--- src/rtl/ms_maze_tx_chk_pkg.sv ---
// Shared definitions for the 15x15 maze-solver stimulus/checker (ms_maze_tx_chk).
// Holds geometry constants, the checker FSM state encoding, the error-code
// encoding reported on err_code, and the cell index helper.
package ms_pkg;

  localparam int N         = 15;
  localparam int CELLS     = N * N;
  localparam int TIMEOUT   = 4096;
  localparam int MAX_STEPS = 225;

  localparam logic [3:0] START_X = 4'd0;
  localparam logic [3:0] START_Y = 4'd0;
  localparam logic [3:0] GOAL_X  = 4'(N - 1);
  localparam logic [3:0] GOAL_Y  = 4'(N - 1);

  typedef enum logic [2:0] {
    S_IDLE,
    S_SEND,
    S_WAIT,
    S_CHECK,
    S_REPORT
  } state_t;

  typedef enum logic [2:0] {
    ERR_OK            = 3'd0,
    ERR_TIMEOUT       = 3'd1,
    ERR_BAD_START     = 3'd2,
    ERR_NOT_ADJ       = 3'd3,
    ERR_WALL          = 3'd4,
    ERR_BAD_END       = 3'd5,
    ERR_WRONG_VERDICT = 3'd6,
    ERR_PROTOCOL      = 3'd7
  } err_t;

  // Bit index of cell (x,y): y*15+x, done as (y<<4)-y+x to avoid a multiplier.
  function automatic logic [7:0] cell_idx(input logic [3:0] x, input logic [3:0] y);
    return ({y, 4'b0000} - {4'b0000, y}) + {4'b0000, x};
  endfunction

endpackage

--- src/rtl/ms_maze_tx_chk_ser.sv ---
// ms_maze_ser: bit-serial maze transmitter.
// Ports:
//   clk, rst_n   clock, synchronous active-low reset
//   start_i      load data_i and begin a 225-cycle burst next cycle
//   abort_i      drop the burst immediately (protocol error upstream)
//   data_i       maze bits, bit 0 sent first
//   in_valid_o   serial strobe, high for exactly CELLS cycles per burst
//   maze_o       current serial bit (0 when idle)
//   last_o       high on the cycle carrying bit CELLS-1
module ms_maze_ser
  import ms_pkg::*;
(
  input  logic             clk,
  input  logic             rst_n,
  input  logic             start_i,
  input  logic             abort_i,
  input  logic [CELLS-1:0] data_i,
  output logic             in_valid_o,
  output logic             maze_o,
  output logic             last_o
);

  logic [CELLS-1:0] sh_q;
  logic [7:0]       cnt_q;
  logic             vld_q;

  assign last_o     = vld_q && (cnt_q == 8'(CELLS - 1));
  assign in_valid_o = vld_q;
  // Shifting right empties the register, so maze_o idles at 0 after a burst.
  assign maze_o     = sh_q[0];

  // NOTE: state registers use non-blocking assignments so every flop samples
  // pre-edge values regardless of statement order.
  always_ff @(posedge clk) begin
    if (!rst_n) begin
      // NOTE: the wide shift register is reset too, since maze must read 0
      // straight out of reset.
      sh_q  <= '0;
      cnt_q <= '0;
      vld_q <= 1'b0;
    end else if (abort_i) begin
      sh_q  <= '0;
      cnt_q <= '0;
      vld_q <= 1'b0;
    end else if (start_i) begin
      sh_q  <= data_i;
      cnt_q <= '0;
      vld_q <= 1'b1;
    end else if (vld_q) begin
      sh_q  <= sh_q >> 1;
      cnt_q <= cnt_q + 8'd1;
      if (last_o) vld_q <= 1'b0;
    end
  end

endmodule

--- config.mk ---
export PLATFORM = asap7
export DESIGN_NAME = ms_maze_ser
export DESIGN_NICKNAME = d
export VERILOG_FILES = /design/src/rtl/ms_maze_tx_chk_pkg.sv /design/src/rtl/ms_maze_tx_chk_ser.sv
export SDC_FILE = /design/constraint.sdc
export NUM_CORES = 1
export LEC_CHECK = 0
export BUFFER_PORTS_ARGS = -buffer_cell BUFx2_ASAP7_75t_R
export CAP_MARGIN = 20
export CORE_AREA = 1 1 18.5 18.7
export CORNER = BC
export DETAILED_ROUTE_END_ITERATION = 7
export DIE_AREA = 0 0 19.5 19.7
export GPL_ROUTABILITY_DRIVEN = 0
export GPL_TIMING_DRIVEN = 0
export PLACE_DENSITY = 0.87
export SLEW_MARGIN = 20
export SYNTH_ARGS = -nofsm -noshare
export SYNTH_HDL_FRONTEND = slang
export SYNTH_SLANG_ARGS = --single-unit
--- constraint.sdc ---
# times in ps, capacitances in fF
create_clock -name clk -period 375 [get_ports clk]
set_clock_uncertainty 5 [all_clocks]
set_input_delay 75 -clock clk [delete_from_list [all_inputs] [get_ports clk]]
set_output_delay 75 -clock clk [all_outputs]
set_load 2 [all_outputs]
======== Word-level counts from Yosys, hierarchy flattened ========
Index checks and enable logic that the tools add are counted.
storage, ports and cells
  bits in registers ....................... 234
  input port bits ......................... 229
  output and inout port bits .............. 3
  logic and storage cells ................. 15
cells by class
  add/sub/neg operators ................... 1
  equality and inequality tests ........... 1
  muxes and demuxes ....................... 5
  bitwise operators ....................... 1
  reductions and logical operators ........ 4
operators with widths
  kind                                         number
  2-to-1 mux 225 bit                           2
  adder 8 x 1 -> 8 bit, second input constant  1
  equality test 8 bit, second input constant   1
  2-to-1 mux 1 bit                             3
  OR reduction 3 bit                           1
  nonzero test 2 bit                           1
  OR reduction 2 bit                           1
  logical AND 1 bit                            1
  NOT 1 bit                                    1

======== Depth between registers and ports, before layout ========
Gate-level depths: netlist of the first run.
  word-level depth ........................ 5
  depth in mapped cells ................... 6
  depth with buffers taken out ............ 3

======== Worst setup path before layout of the first run ========
OpenSTA, ideal clock, no wires.
  path kind ............................... register -> output
  from .................................... reg cnt_q[5]
  to ...................................... out last_o
  arrival ................................. 108.7 ps
  data required time ...................... 295.0 ps
  path slack .............................. 186.3 ps
  cell stages (with the launch flop) ...... 4
  buffers on the path ..................... 0
  cells stage by stage .................... DFFHQNx1 -> OR2x2 -> OR5x1 -> NOR2x1
between the ends
  cells in the longest elaborated chain, start to end .. 2
ends and longest elaborated chain
  item                      line                      text
  start: declaration        ms_maze_tx_chk_ser.sv:24  logic [7:0] cnt_q;
  start signal: assignment  ms_maze_tx_chk_ser.sv:51  cnt_q <= cnt_q + 8'd1;
  equality test 8 bit       ms_maze_tx_chk_ser.sv:27  assign last_o = vld_q && (cnt_q == 8'(CELLS - 1));
  logical AND 1 bit         ms_maze_tx_chk_ser.sv:27
  end: declaration          ms_maze_tx_chk_ser.sv:20  output logic last_o
No other way between the ends.

======== Worst setup path in the final report of the first run ========
  from .................................... reg vld_q (netlist: in_valid_o)
  to ...................................... out last_o
between the ends
  cells in the longest elaborated chain, start to end .. 1
ends and longest elaborated chain
  item                      line                      text
  start: declaration        ms_maze_tx_chk_ser.sv:25  logic vld_q;
  start signal: assignment  ms_maze_tx_chk_ser.sv:40  vld_q <= 1'b0;
  start signal: assignment  ms_maze_tx_chk_ser.sv:44  vld_q <= 1'b0;
  start signal: assignment  ms_maze_tx_chk_ser.sv:48  vld_q <= 1'b1;
  logical AND 1 bit         ms_maze_tx_chk_ser.sv:27
No other way between the ends.

==> impl_metrics.env, run 1 <==
export IMPL_synth_cell_types=23
export IMPL_final_setup_viol_count=0
export IMPL_p_leak_uw=0.148
export IMPL_finalCritPeriodShare_pct=77.4
export IMPL_port_buffers=231
export IMPL_ys_warn_count=1
export IMPL_min_from="rst_n"
export IMPL_cts_tree="done"
export IMPL_num_io_pins=232
export IMPL_vias=13361
export IMPL_maxSlewHeadroom_pct=86.3
export IMPL_layout_cells_most_common_list="333 x BUFx2, 234 x DFFHQNx1, 228 x INVx1, 228 x NAND2x1, 227 x AND2x2"
export IMPL_grt_ovfl_total=0
export IMPL_clock_latency_ps=75
export IMPL_wl_per_cell_um=1.85
export IMPL_syn_instance_count=1518
export IMPL_clockRootBuffer="BUFx4"
export IMPL_cts_resized=0
export IMPL_grt_pass1_wl_um=5810
export IMPL_wl_m2_um=1320
export IMPL_syn_nets=1747
export IMPL_grt_max_degree=15
export IMPL_cp_startpoint="in_valid_o"
export IMPL_fp_dieW_um=19.5
export IMPL_r2r_cells=6
export IMPL_drtIter0Drc=440
export IMPL_first_global_vias=12797
export IMPL_r2r_slack_ps=212
export IMPL_crit_path_end_kind="output port"
export IMPL_fin_setup_tns_ps=0
export IMPL_whs_path_depth=2
export IMPL_coreArea_um2=306
export IMPL_fmax_ghz=3.45
export IMPL_cap_violations=0
export IMPL_power_density_nw_per_um2=10600
export IMPL_min_period_ps=290
export IMPL_h_tree_depth=1
export IMPL_drive_gt1_share_pct=60.5
export IMPL_clk_path_buf_depth=3
export IMPL_r2r_end="sh_q[84]"
export IMPL_syn_area_um2=181
export IMPL_drc_errors=0
export IMPL_final_core_util_pct=68.3
export IMPL_slew_violations=0
export IMPL_required_ps=295
export IMPL_syn_avg_cell_area_um2=0.119
export IMPL_numCtsBuffers=29
export IMPL_postCtsSetupBuffers=0
export IMPL_yosysSeqAreaShare_pct=37.6
export IMPL_num_rows=65
export IMPL_final_nets=2009
export IMPL_die_area_um2=384
export IMPL_path_clk_slew_ps=12
export IMPL_tightest_slew_ps=43.9
export IMPL_detail_route_antenna_nets=0
export IMPL_start_kind="register"
export IMPL_dr_pass1_iters=4
export IMPL_dieHeight_um=19.7
export IMPL_antenna_cells=0
export IMPL_hold_path_class="primary input to register"
export IMPL_ys_ff_latch=234
export IMPL_dr_wl_m4_um=410
export IMPL_stdcell_area_um2=209
export IMPL_rsz0062_at_grt="false"
export IMPL_worstPathArrival_ps=210
export IMPL_routed_wl_um=3570
export IMPL_dr_wl_m3_um=1650
export IMPL_start_util_pct=59.2
export IMPL_path_class="register to output port"
export IMPL_dp_final_hpwl_um=2620
export IMPL_drt_vias_per_instance=6.93
export IMPL_dpl_cell_area_um2=202
export IMPL_final_common_cell="BUFx2"
export IMPL_fin_hold_ws_ps=18.5
export IMPL_ir_worst_vdd_uv=2780
export IMPL_numClockSinks=234
export IMPL_ctsHoldBuffers=0
export IMPL_whs_endpoint="in_valid_o"
export IMPL_worst_path_max_fanout=10
export IMPL_flow_area_growth_from_synthesis_pct=15.4
export IMPL_grt_usage_pct=11.2
export IMPL_finalHoldViolCount=0
export IMPL_r2r_start="in_valid_o"
export IMPL_status="complete, no violations"
sequential cells by signal, indices dropped and copies added, names as in the netlist:
signal      cells
cnt_q           8
in_valid_o      1
sh_q          225
critical path: stages, from the launching register on:
cell and delay, ps:
DFFHQNx1 39, BUFx6f 18, BUFx6f 18, BUFx2 25
NOR2x1 14, BUFx2 18
cell families after synthesis:
logic type	Yosys count	share of synthesized area, %
flip-flops	234	37.6
buffers and inverters	354	11.8
AO/OA/AOI/OAI	456	27.5
XOR/XNOR	2	0.185
AND/OR/NAND/NOR	472	22.9
power breakdown:
group / internal (µW) / total, µW / switching (µW) / leakage (µW)
logic: 229 / 394 / 165 / 0.103
registers: 988 / 1010 / 26.1 / 0.0383
clock network: 468 / 816 / 347 / 0.00606
synth_stat cells:
master    number  area (µm²)
DFFHQNx1     234        68.2
INVx1        228        9.97
NAND2x1      228        19.9
AND2x2       227        19.9
OA211x2      226        26.4
OA21x2       225        23.0
BUFx2         94        6.85
BUFx6f        24        3.50
AND3x1         7       0.612
BUFx3          4       0.350
OAI21x1        4       0.467
OR3x1          3       0.262
BUFx12f        2       0.525
OR4x1          2       0.204
OR5x1          2       0.233
AND2x4         1       0.146
AO32x1         1       0.117
BUFx4f         1       0.117
INVx3          1      0.0729
NOR2x1         1      0.0875
OR2x2          1      0.0875
XNOR2x1        1       0.175
XOR2x2         1       0.160
per-stage QoR:
| stage | worst slack (ps) | total power (µW) | instances |
|---|---|---|---|
| 6_report | 84.9 | 2220 | 1929 |
| 5_1_grt | 73.4 | 2280 | 1929 |
| 4_1_cts | 84.1 | 2230 | 1929 |
| 3_5_place_dp | 155 | 1440 | 1879 |
| 3_3_place_gp | 156 | 1430 | 1879 |
| 2_1_floorplan | 186 | 1350 | 1518 |
how the worst max path moves through the flow:
| stage | cells after the start | slack [ps] | end |
|---|---|---|---|
| global placement | 6 | 156 | sh_q[169] |
| global route | 5 | 73 | last_o |
| detailed placement | 6 | 155 | sh_q[133] |
| floorplan | 3 | 186 | last_o |
| finish | 5 | 85 | last_o |
| CTS | 5 | 84 | last_o |
area by class of cell:
cell class,count,area (µm²)
Sequential cell,234,68.2
Fill cell,1615,96.9
Timing Repair Buffer,231,16.8
Inverter,229,10.0
Multi-Input combinational cell,930,91.7
Tap cell,130,3.79
Clock buffer,48,7.07
Buffer,125,11.3
Clock inverter,2,0.190
per-layer routing:
metal  GRT usage (%)  vias to the layer above  share of wire (%)
M1                 -                     5443                  -
M2              26.0                     6915                 37
M3              21.9                      832                 46
M4              3.12                      167                 11
M5              3.53                        2                5.2
M6                 0                        2                  0
M7             0.103                        -              0.084
No activity file was read; power rests on OpenSTA's default activity.
==> run 2: changes to the inputs <==
CORE_AREA = 1 1 19.8 20   (was 1 1 18.5 18.7)
DIE_AREA = 0 0 20.8 21   (was 0 0 19.5 19.7)
PLACE_DENSITY = 0.8   (was 0.87)
clock period = 260 ps   (was 375 ps; I/O delays follow)
==> run 2 against run 1 <==
Effect of this change: flip-flop and latch count did not move; largest cell class unchanged; register-to-register slack got worse by 120 ps; critical path depth fell by 1; total power rose by 50%; count of clock-buffer cells in the layout rose by 3; combinational power rose by 64%; setup slack got worse by 81 ps; final cell count rose by 12%; utilization fell by 4.4 points.
==> impl_metrics.env, run 2 (synthesized netlist as in run 1, its figures left out) <==
export IMPL_status="complete, no violations"
export IMPL_ir_worst_vdd_uv=4690
export IMPL_num_io_pins=232
export IMPL_num_rows=70
export IMPL_internal_power_uw=2530
export IMPL_dpl_cell_area_um2=202
export IMPL_grt_max_degree=20
export IMPL_stdcell_area_um2=227
export IMPL_fin_total_pwr_uw=3330
export IMPL_whs_endpoint="sh_q[180]"
export IMPL_worstPathArrival_ps=199
export IMPL_r2r_end="sh_q[49]"
export IMPL_grt_usage_pct=10.7
export IMPL_dr_pass1_iters=4
export IMPL_antenna_cells=0
export IMPL_start_util_pct=51.2
export IMPL_dp_cells=1889
export IMPL_path_class="register to output port"
export IMPL_r2r_start="in_valid_o"
export IMPL_flow_area_growth_from_synthesis_pct=25.0
export IMPL_drc_errors=0
export IMPL_finalCritPeriodShare_pct=98.4
export IMPL_finalHoldViolCount=0
export IMPL_wl_per_cell_um=1.83
export IMPL_grt_pass1_wl_um=6280
export IMPL_p_leak_uw=0.158
export IMPL_comb_power_share_pct=19.5
export IMPL_numCtsBuffers=28
export IMPL_power_density_nw_per_um2=14700
export IMPL_fin_setup_tns_ps=0
export IMPL_port_buffers=231
export IMPL_final_setup_viol_count=0
export IMPL_min_from="data_i[180]"
export IMPL_coreArea_um2=354
export IMPL_clock_latency_ps=74
export IMPL_fp_dieW_um=20.8
export IMPL_numClockSinks=234
export IMPL_drive_gt1_share_pct=65.0
export IMPL_fmax_ghz=3.91
export IMPL_min_period_ps=256
export IMPL_final_nets=2237
export IMPL_p_clk_share_pct=36.6
export IMPL_hold_path_class="primary input to register"
export IMPL_path_clk_slew_ps=12
export IMPL_dp_final_hpwl_um=2660
export IMPL_maxSlewHeadroom_pct=86.0
export IMPL_final_common_cell="BUFx2"
export IMPL_instances_no_fill=2169
export IMPL_tightest_slew_ps=44.8
export IMPL_dieHeight_um=21
export IMPL_whs_path_depth=4
export IMPL_h_tree_depth=1
export IMPL_die_area_um2=437
export IMPL_routed_wl_um=3970
export IMPL_largest_reg_flops=225
export IMPL_p_sw_share_pct=24.0
export IMPL_regMostFlops="sh_q"
export IMPL_slew_violations=0
export IMPL_start_kind="register"
export IMPL_crit_path_end_kind="output port"
export IMPL_clk_path_buf_depth=3
export IMPL_detail_route_antenna_nets=0
export IMPL_p_sw_uw=800
export IMPL_cts_tree="done"
export IMPL_vias=14368
export IMPL_r2r_slack_ps=94
export IMPL_required_ps=203
export IMPL_first_global_vias=13668
export IMPL_rsz0062_at_grt="true"
export IMPL_cap_violations=0
export IMPL_clockRootBuffer="BUFx4"
export IMPL_r2r_cells=5
export IMPL_grt_ovfl_total=0
export IMPL_seq_power_share_pct=43.9
export IMPL_worst_path_max_fanout=3
export IMPL_layout_cells_most_common_list="557 x BUFx2, 233 x DFFHQNx1, 228 x INVx1, 228 x NAND2x1, 227 x AND2x2"
export IMPL_drtIter0Drc=306
export IMPL_drt_vias_per_instance=6.62
-- run 2: cell count changes in the layout (fill, tap and decap cells not counted), sizes merged --
cell  delta
BUF    +232
INV      -2
-- run 2: area by class of cell --
cell class                      count  area (µm²)
Buffer                            124        11.3
Clock buffer                       51        7.58
Fill cell                        1694         128
Inverter                          229        10.0
Multi-Input combinational cell    930        91.7
Sequential cell                   234        68.2
Tap cell                          140        4.08
Timing Repair Buffer              461        33.7
-- run 2: power groups by stage --
stage	Clock (µW)	Combinational (µW)	Sequential, µW
after floorplan	0	447	1500
after global placement	0	564	1500
after detailed placement	0	569	1500
after CTS	1230	643	1460
after global routing	1270	677	1460
final	1220	648	1460
-- run 2: worst max path at each step --
stage                   from   endpoint  slack (ps)  cells past startpoint
floorplan           cnt_q[5]     last_o          94                      3
global placement     start_i  sh_q[176]          62                      6
global route        cnt_q[6]     last_o          -6                      4
finish              cnt_q[6]     last_o           4                      4
detailed placement   start_i  sh_q[170]          62                      6
CTS                 cnt_q[6]     last_o       -0.01                      4
-- run 2: critical path, stage by stage, from the launching register on --
cell and delay, ps:
DFFHQNx1 41, OR2x2 20, OR5x1 38, NOR2x1 11
BUFx3 15
-- run 2: what timing repair did --
action / in CTS / in global routing
setup buffers: 1 / 2
resized for setup: 2 / 0
endpoints found under the hold margin: 220 / 6
hold buffers: 221 / 6
pin swaps: 2 / 2
setup endpoints to repair: 1 / 1
cloned: 0 / 0
-- run 2: metrics by stage --
step	utilization, %	hold WS [ps]	setup slack (ps)
6_report	64.0	10.7	4.15
5_1_grt	64.0	4.83	-5.62
4_1_cts	63.8	0.255	-0.0132
3_5_place_dp	57.1	42.8	61.5
3_3_place_gp	57.1	42.2	62.0
2_1_floorplan	-	40.3	94.3
-- run 2: routing by layer --
layer | vias to the layer above | GRT usage (%) | routed length [µm]
M7 | - | 0 | 0
M6 | 0 | 0 | 0
M5 | 4 | 3.15 | 191
M4 | 178 | 2.40 | 389
M3 | 868 | 22.1 | 1910
M2 | 7417 | 24.4 | 1480
M1 | 5901 | - | -
==> run 3: changes to the inputs <==
CELL_PAD_IN_SITES_DETAIL_PLACEMENT = 1   (was not set)
CELL_PAD_IN_SITES_GLOBAL_PLACEMENT = 1   (was not set)
CORE_AREA = 1 1 22.4 22.6   (was 1 1 19.8 20)
DIE_AREA = 0 0 23.4 23.6   (was 0 0 20.8 21)
==> run 3 against run 2 <==
Effect of this change: final cell count is 11% lower; setup slack better by 6.0 ps; combinational power fell by 12%; register-to-register slack about the same; routed wire length rose by 2.6%; clock power shrank 11%; die area up 26%; critical path depth unchanged; largest cell class unchanged.
==> impl_metrics.env, run 3 (synthesized netlist as in run 1, its figures left out) <==
export IMPL_min_period_ps=250
export IMPL_h_tree_depth=1
export IMPL_routed_wl_um=4070
export IMPL_instances_no_fill=1933
export IMPL_finalHoldViolCount=0
export IMPL_die_area_um2=552
export IMPL_cts_tree="done"
export IMPL_drt_vias_per_instance=6.77
export IMPL_tightest_slew_ps=45.6
export IMPL_num_fill_cells=3083
export IMPL_power_density_nw_per_um2=14900
export IMPL_worst_path_max_fanout=4
export IMPL_wl_per_cell_um=2.11
export IMPL_port_buffers=231
export IMPL_ir_worst_vdd_uv=7430
export IMPL_path_cells="OR2x2, OR5x1, NOR2x1, BUFx2"
export IMPL_required_ps=203
export IMPL_drive_gt1_share_pct=59.9
export IMPL_coreArea_um2=455
export IMPL_drtIter0Drc=322
export IMPL_numCtsBuffers=15
export IMPL_vias=13090
export IMPL_drc_errors=0
export IMPL_critPathMaxStageDelay_ps=44
export IMPL_path_clk_slew_ps=17
export IMPL_cts_resized=0
export IMPL_clock_latency_ps=65
export IMPL_grt_max_degree=24
export IMPL_maxSlewHeadroom_pct=85.8
export IMPL_regMostFlops="sh_q"
export IMPL_dr_wl_m4_um=287
export IMPL_clockRootBuffer="BUFx8"
export IMPL_p_leak_uw=0.147
export IMPL_first_global_vias=13098
export IMPL_dp_cells=1907
export IMPL_numClockSinks=234
export IMPL_worstPathArrival_ps=193
export IMPL_slew_violations=0
export IMPL_num_rows=79
export IMPL_start_kind="register"
export IMPL_final_setup_viol_count=0
export IMPL_detail_route_antenna_nets=0
export IMPL_cpMaxStageDelayCell="DFFHQNx1"
export IMPL_crit_path_end_kind="output port"
export IMPL_largest_reg_flops=225
export IMPL_start_util_pct=39.8
export IMPL_grt_pass1_wl_um=6460
export IMPL_dp_final_hpwl_um=3030
export IMPL_flow_area_growth_from_synthesis_pct=15.3
export IMPL_fmax_ghz=4.00
export IMPL_finalCritPeriodShare_pct=96.1
export IMPL_fin_setup_tns_ps=0
export IMPL_dr_pass1_iters=5
export IMPL_fp_dieW_um=23.4
export IMPL_hold_path_class="primary input to register"
export IMPL_dieHeight_um=23.6
export IMPL_grt_ovfl_total=0
export IMPL_final_nets=1996
export IMPL_path_class="register to output port"
export IMPL_final_common_cell="BUFx2"
export IMPL_clk_path_buf_depth=3
export IMPL_wl_m2_um=1710
export IMPL_dr_wl_m3_um=1890
export IMPL_layout_cells_most_common_list="327 x BUFx2, 234 x DFFHQNx1, 228 x INVx1, 228 x NAND2x1, 227 x AND2x2"
export IMPL_num_io_pins=232
export IMPL_grt_usage_pct=8.74
export IMPL_antenna_cells=0
export IMPL_status="complete, no violations"
export IMPL_rsz0062_at_grt="false"
export IMPL_cap_violations=0
==> run 3: changes by cell type in the layout (fill, tap and decap cells not counted), sizes merged <==
cell,change
CKINVDC,+2
BUF,-256
==> run 3: area by class of cell <==
class	instances	area (µm²)	share of cell area (%)
repair buffers	233	17.0	8.14
clock inverters	2	0.729	0.349
clock buffers	23	5.41	2.59
well taps	158	4.61	2.20
inverters	229	10.0	4.81
multi-input cells	930	91.7	43.9
flip-flops and latches	234	68.2	32.6
plain buffers	124	11.3	5.39
==> run 3: power breakdown <==
| part | switching [µW] | total, µW | internal (µW) |
|---|---|---|---|
| Clock | 507 | 1080 | 576 |
| Combinational | 243 | 573 | 330 |
| Sequential | 37.4 | 1460 | 1420 |
| Total | 788 | 3120 | 2330 |
==> run 3: repair_timing <==
| item | CTS | global route |
|---|---|---|
| setup buffers | 0 | 2 |
| setup endpoints to repair | 0 | 1 |
| hold buffers | 0 | 0 |
==> run 3: stage by stage <==
stage / worst slack (ps) / total power (µW) / instance area (µm²) / utilization, % / hold WS (ps)
after floorplan: 94.3 / 1950 / 181 / - / 40.3
final: 10.1 / 3120 / 209 / 45.9 / 6.99
after CTS: 0.941 / 3140 / 209 / 45.9 / 3.74
after detailed placement: 55.4 / 2080 / 203 / 44.6 / 42.9
after global routing: 3.03 / 3210 / 209 / 45.9 / 3.24
after global placement: 55.0 / 2070 / 203 / 44.6 / 42.2
==> run 3: worst max-delay path: cells and delay by family (launching register included) <==
kind | cells | cell delay (ps)
simple gates | 3 | 69
flops | 1 | 44
buf+inv | 1 | 16
==> run 3: final timing paths <==
| check | start | end | slack, ps | cells past startpoint |
|---|---|---|---|---|
| max reg2reg | in_valid_o | sh_q[199] | 95 | 6 |
| min | data_i[48] | sh_q[48] | 7 | 3 |
| max | cnt_q[5] | last_o | 10 | 4 |
| min reg2reg | cnt_q[7] | cnt_q[7] | 43 | 2 |
==> run 3: routing by layer <==
metal  global-route usage, %  vias to the layer above  part of all wire, %
M1                         -                     5406                    -
M2                      20.8                     6988                   42
M3                      17.5                      553                   46
M4                      1.98                      143                  7.0
M5                      2.38                        0                  4.5
M6                         0                        0                    0
M7                         0                        -                    0
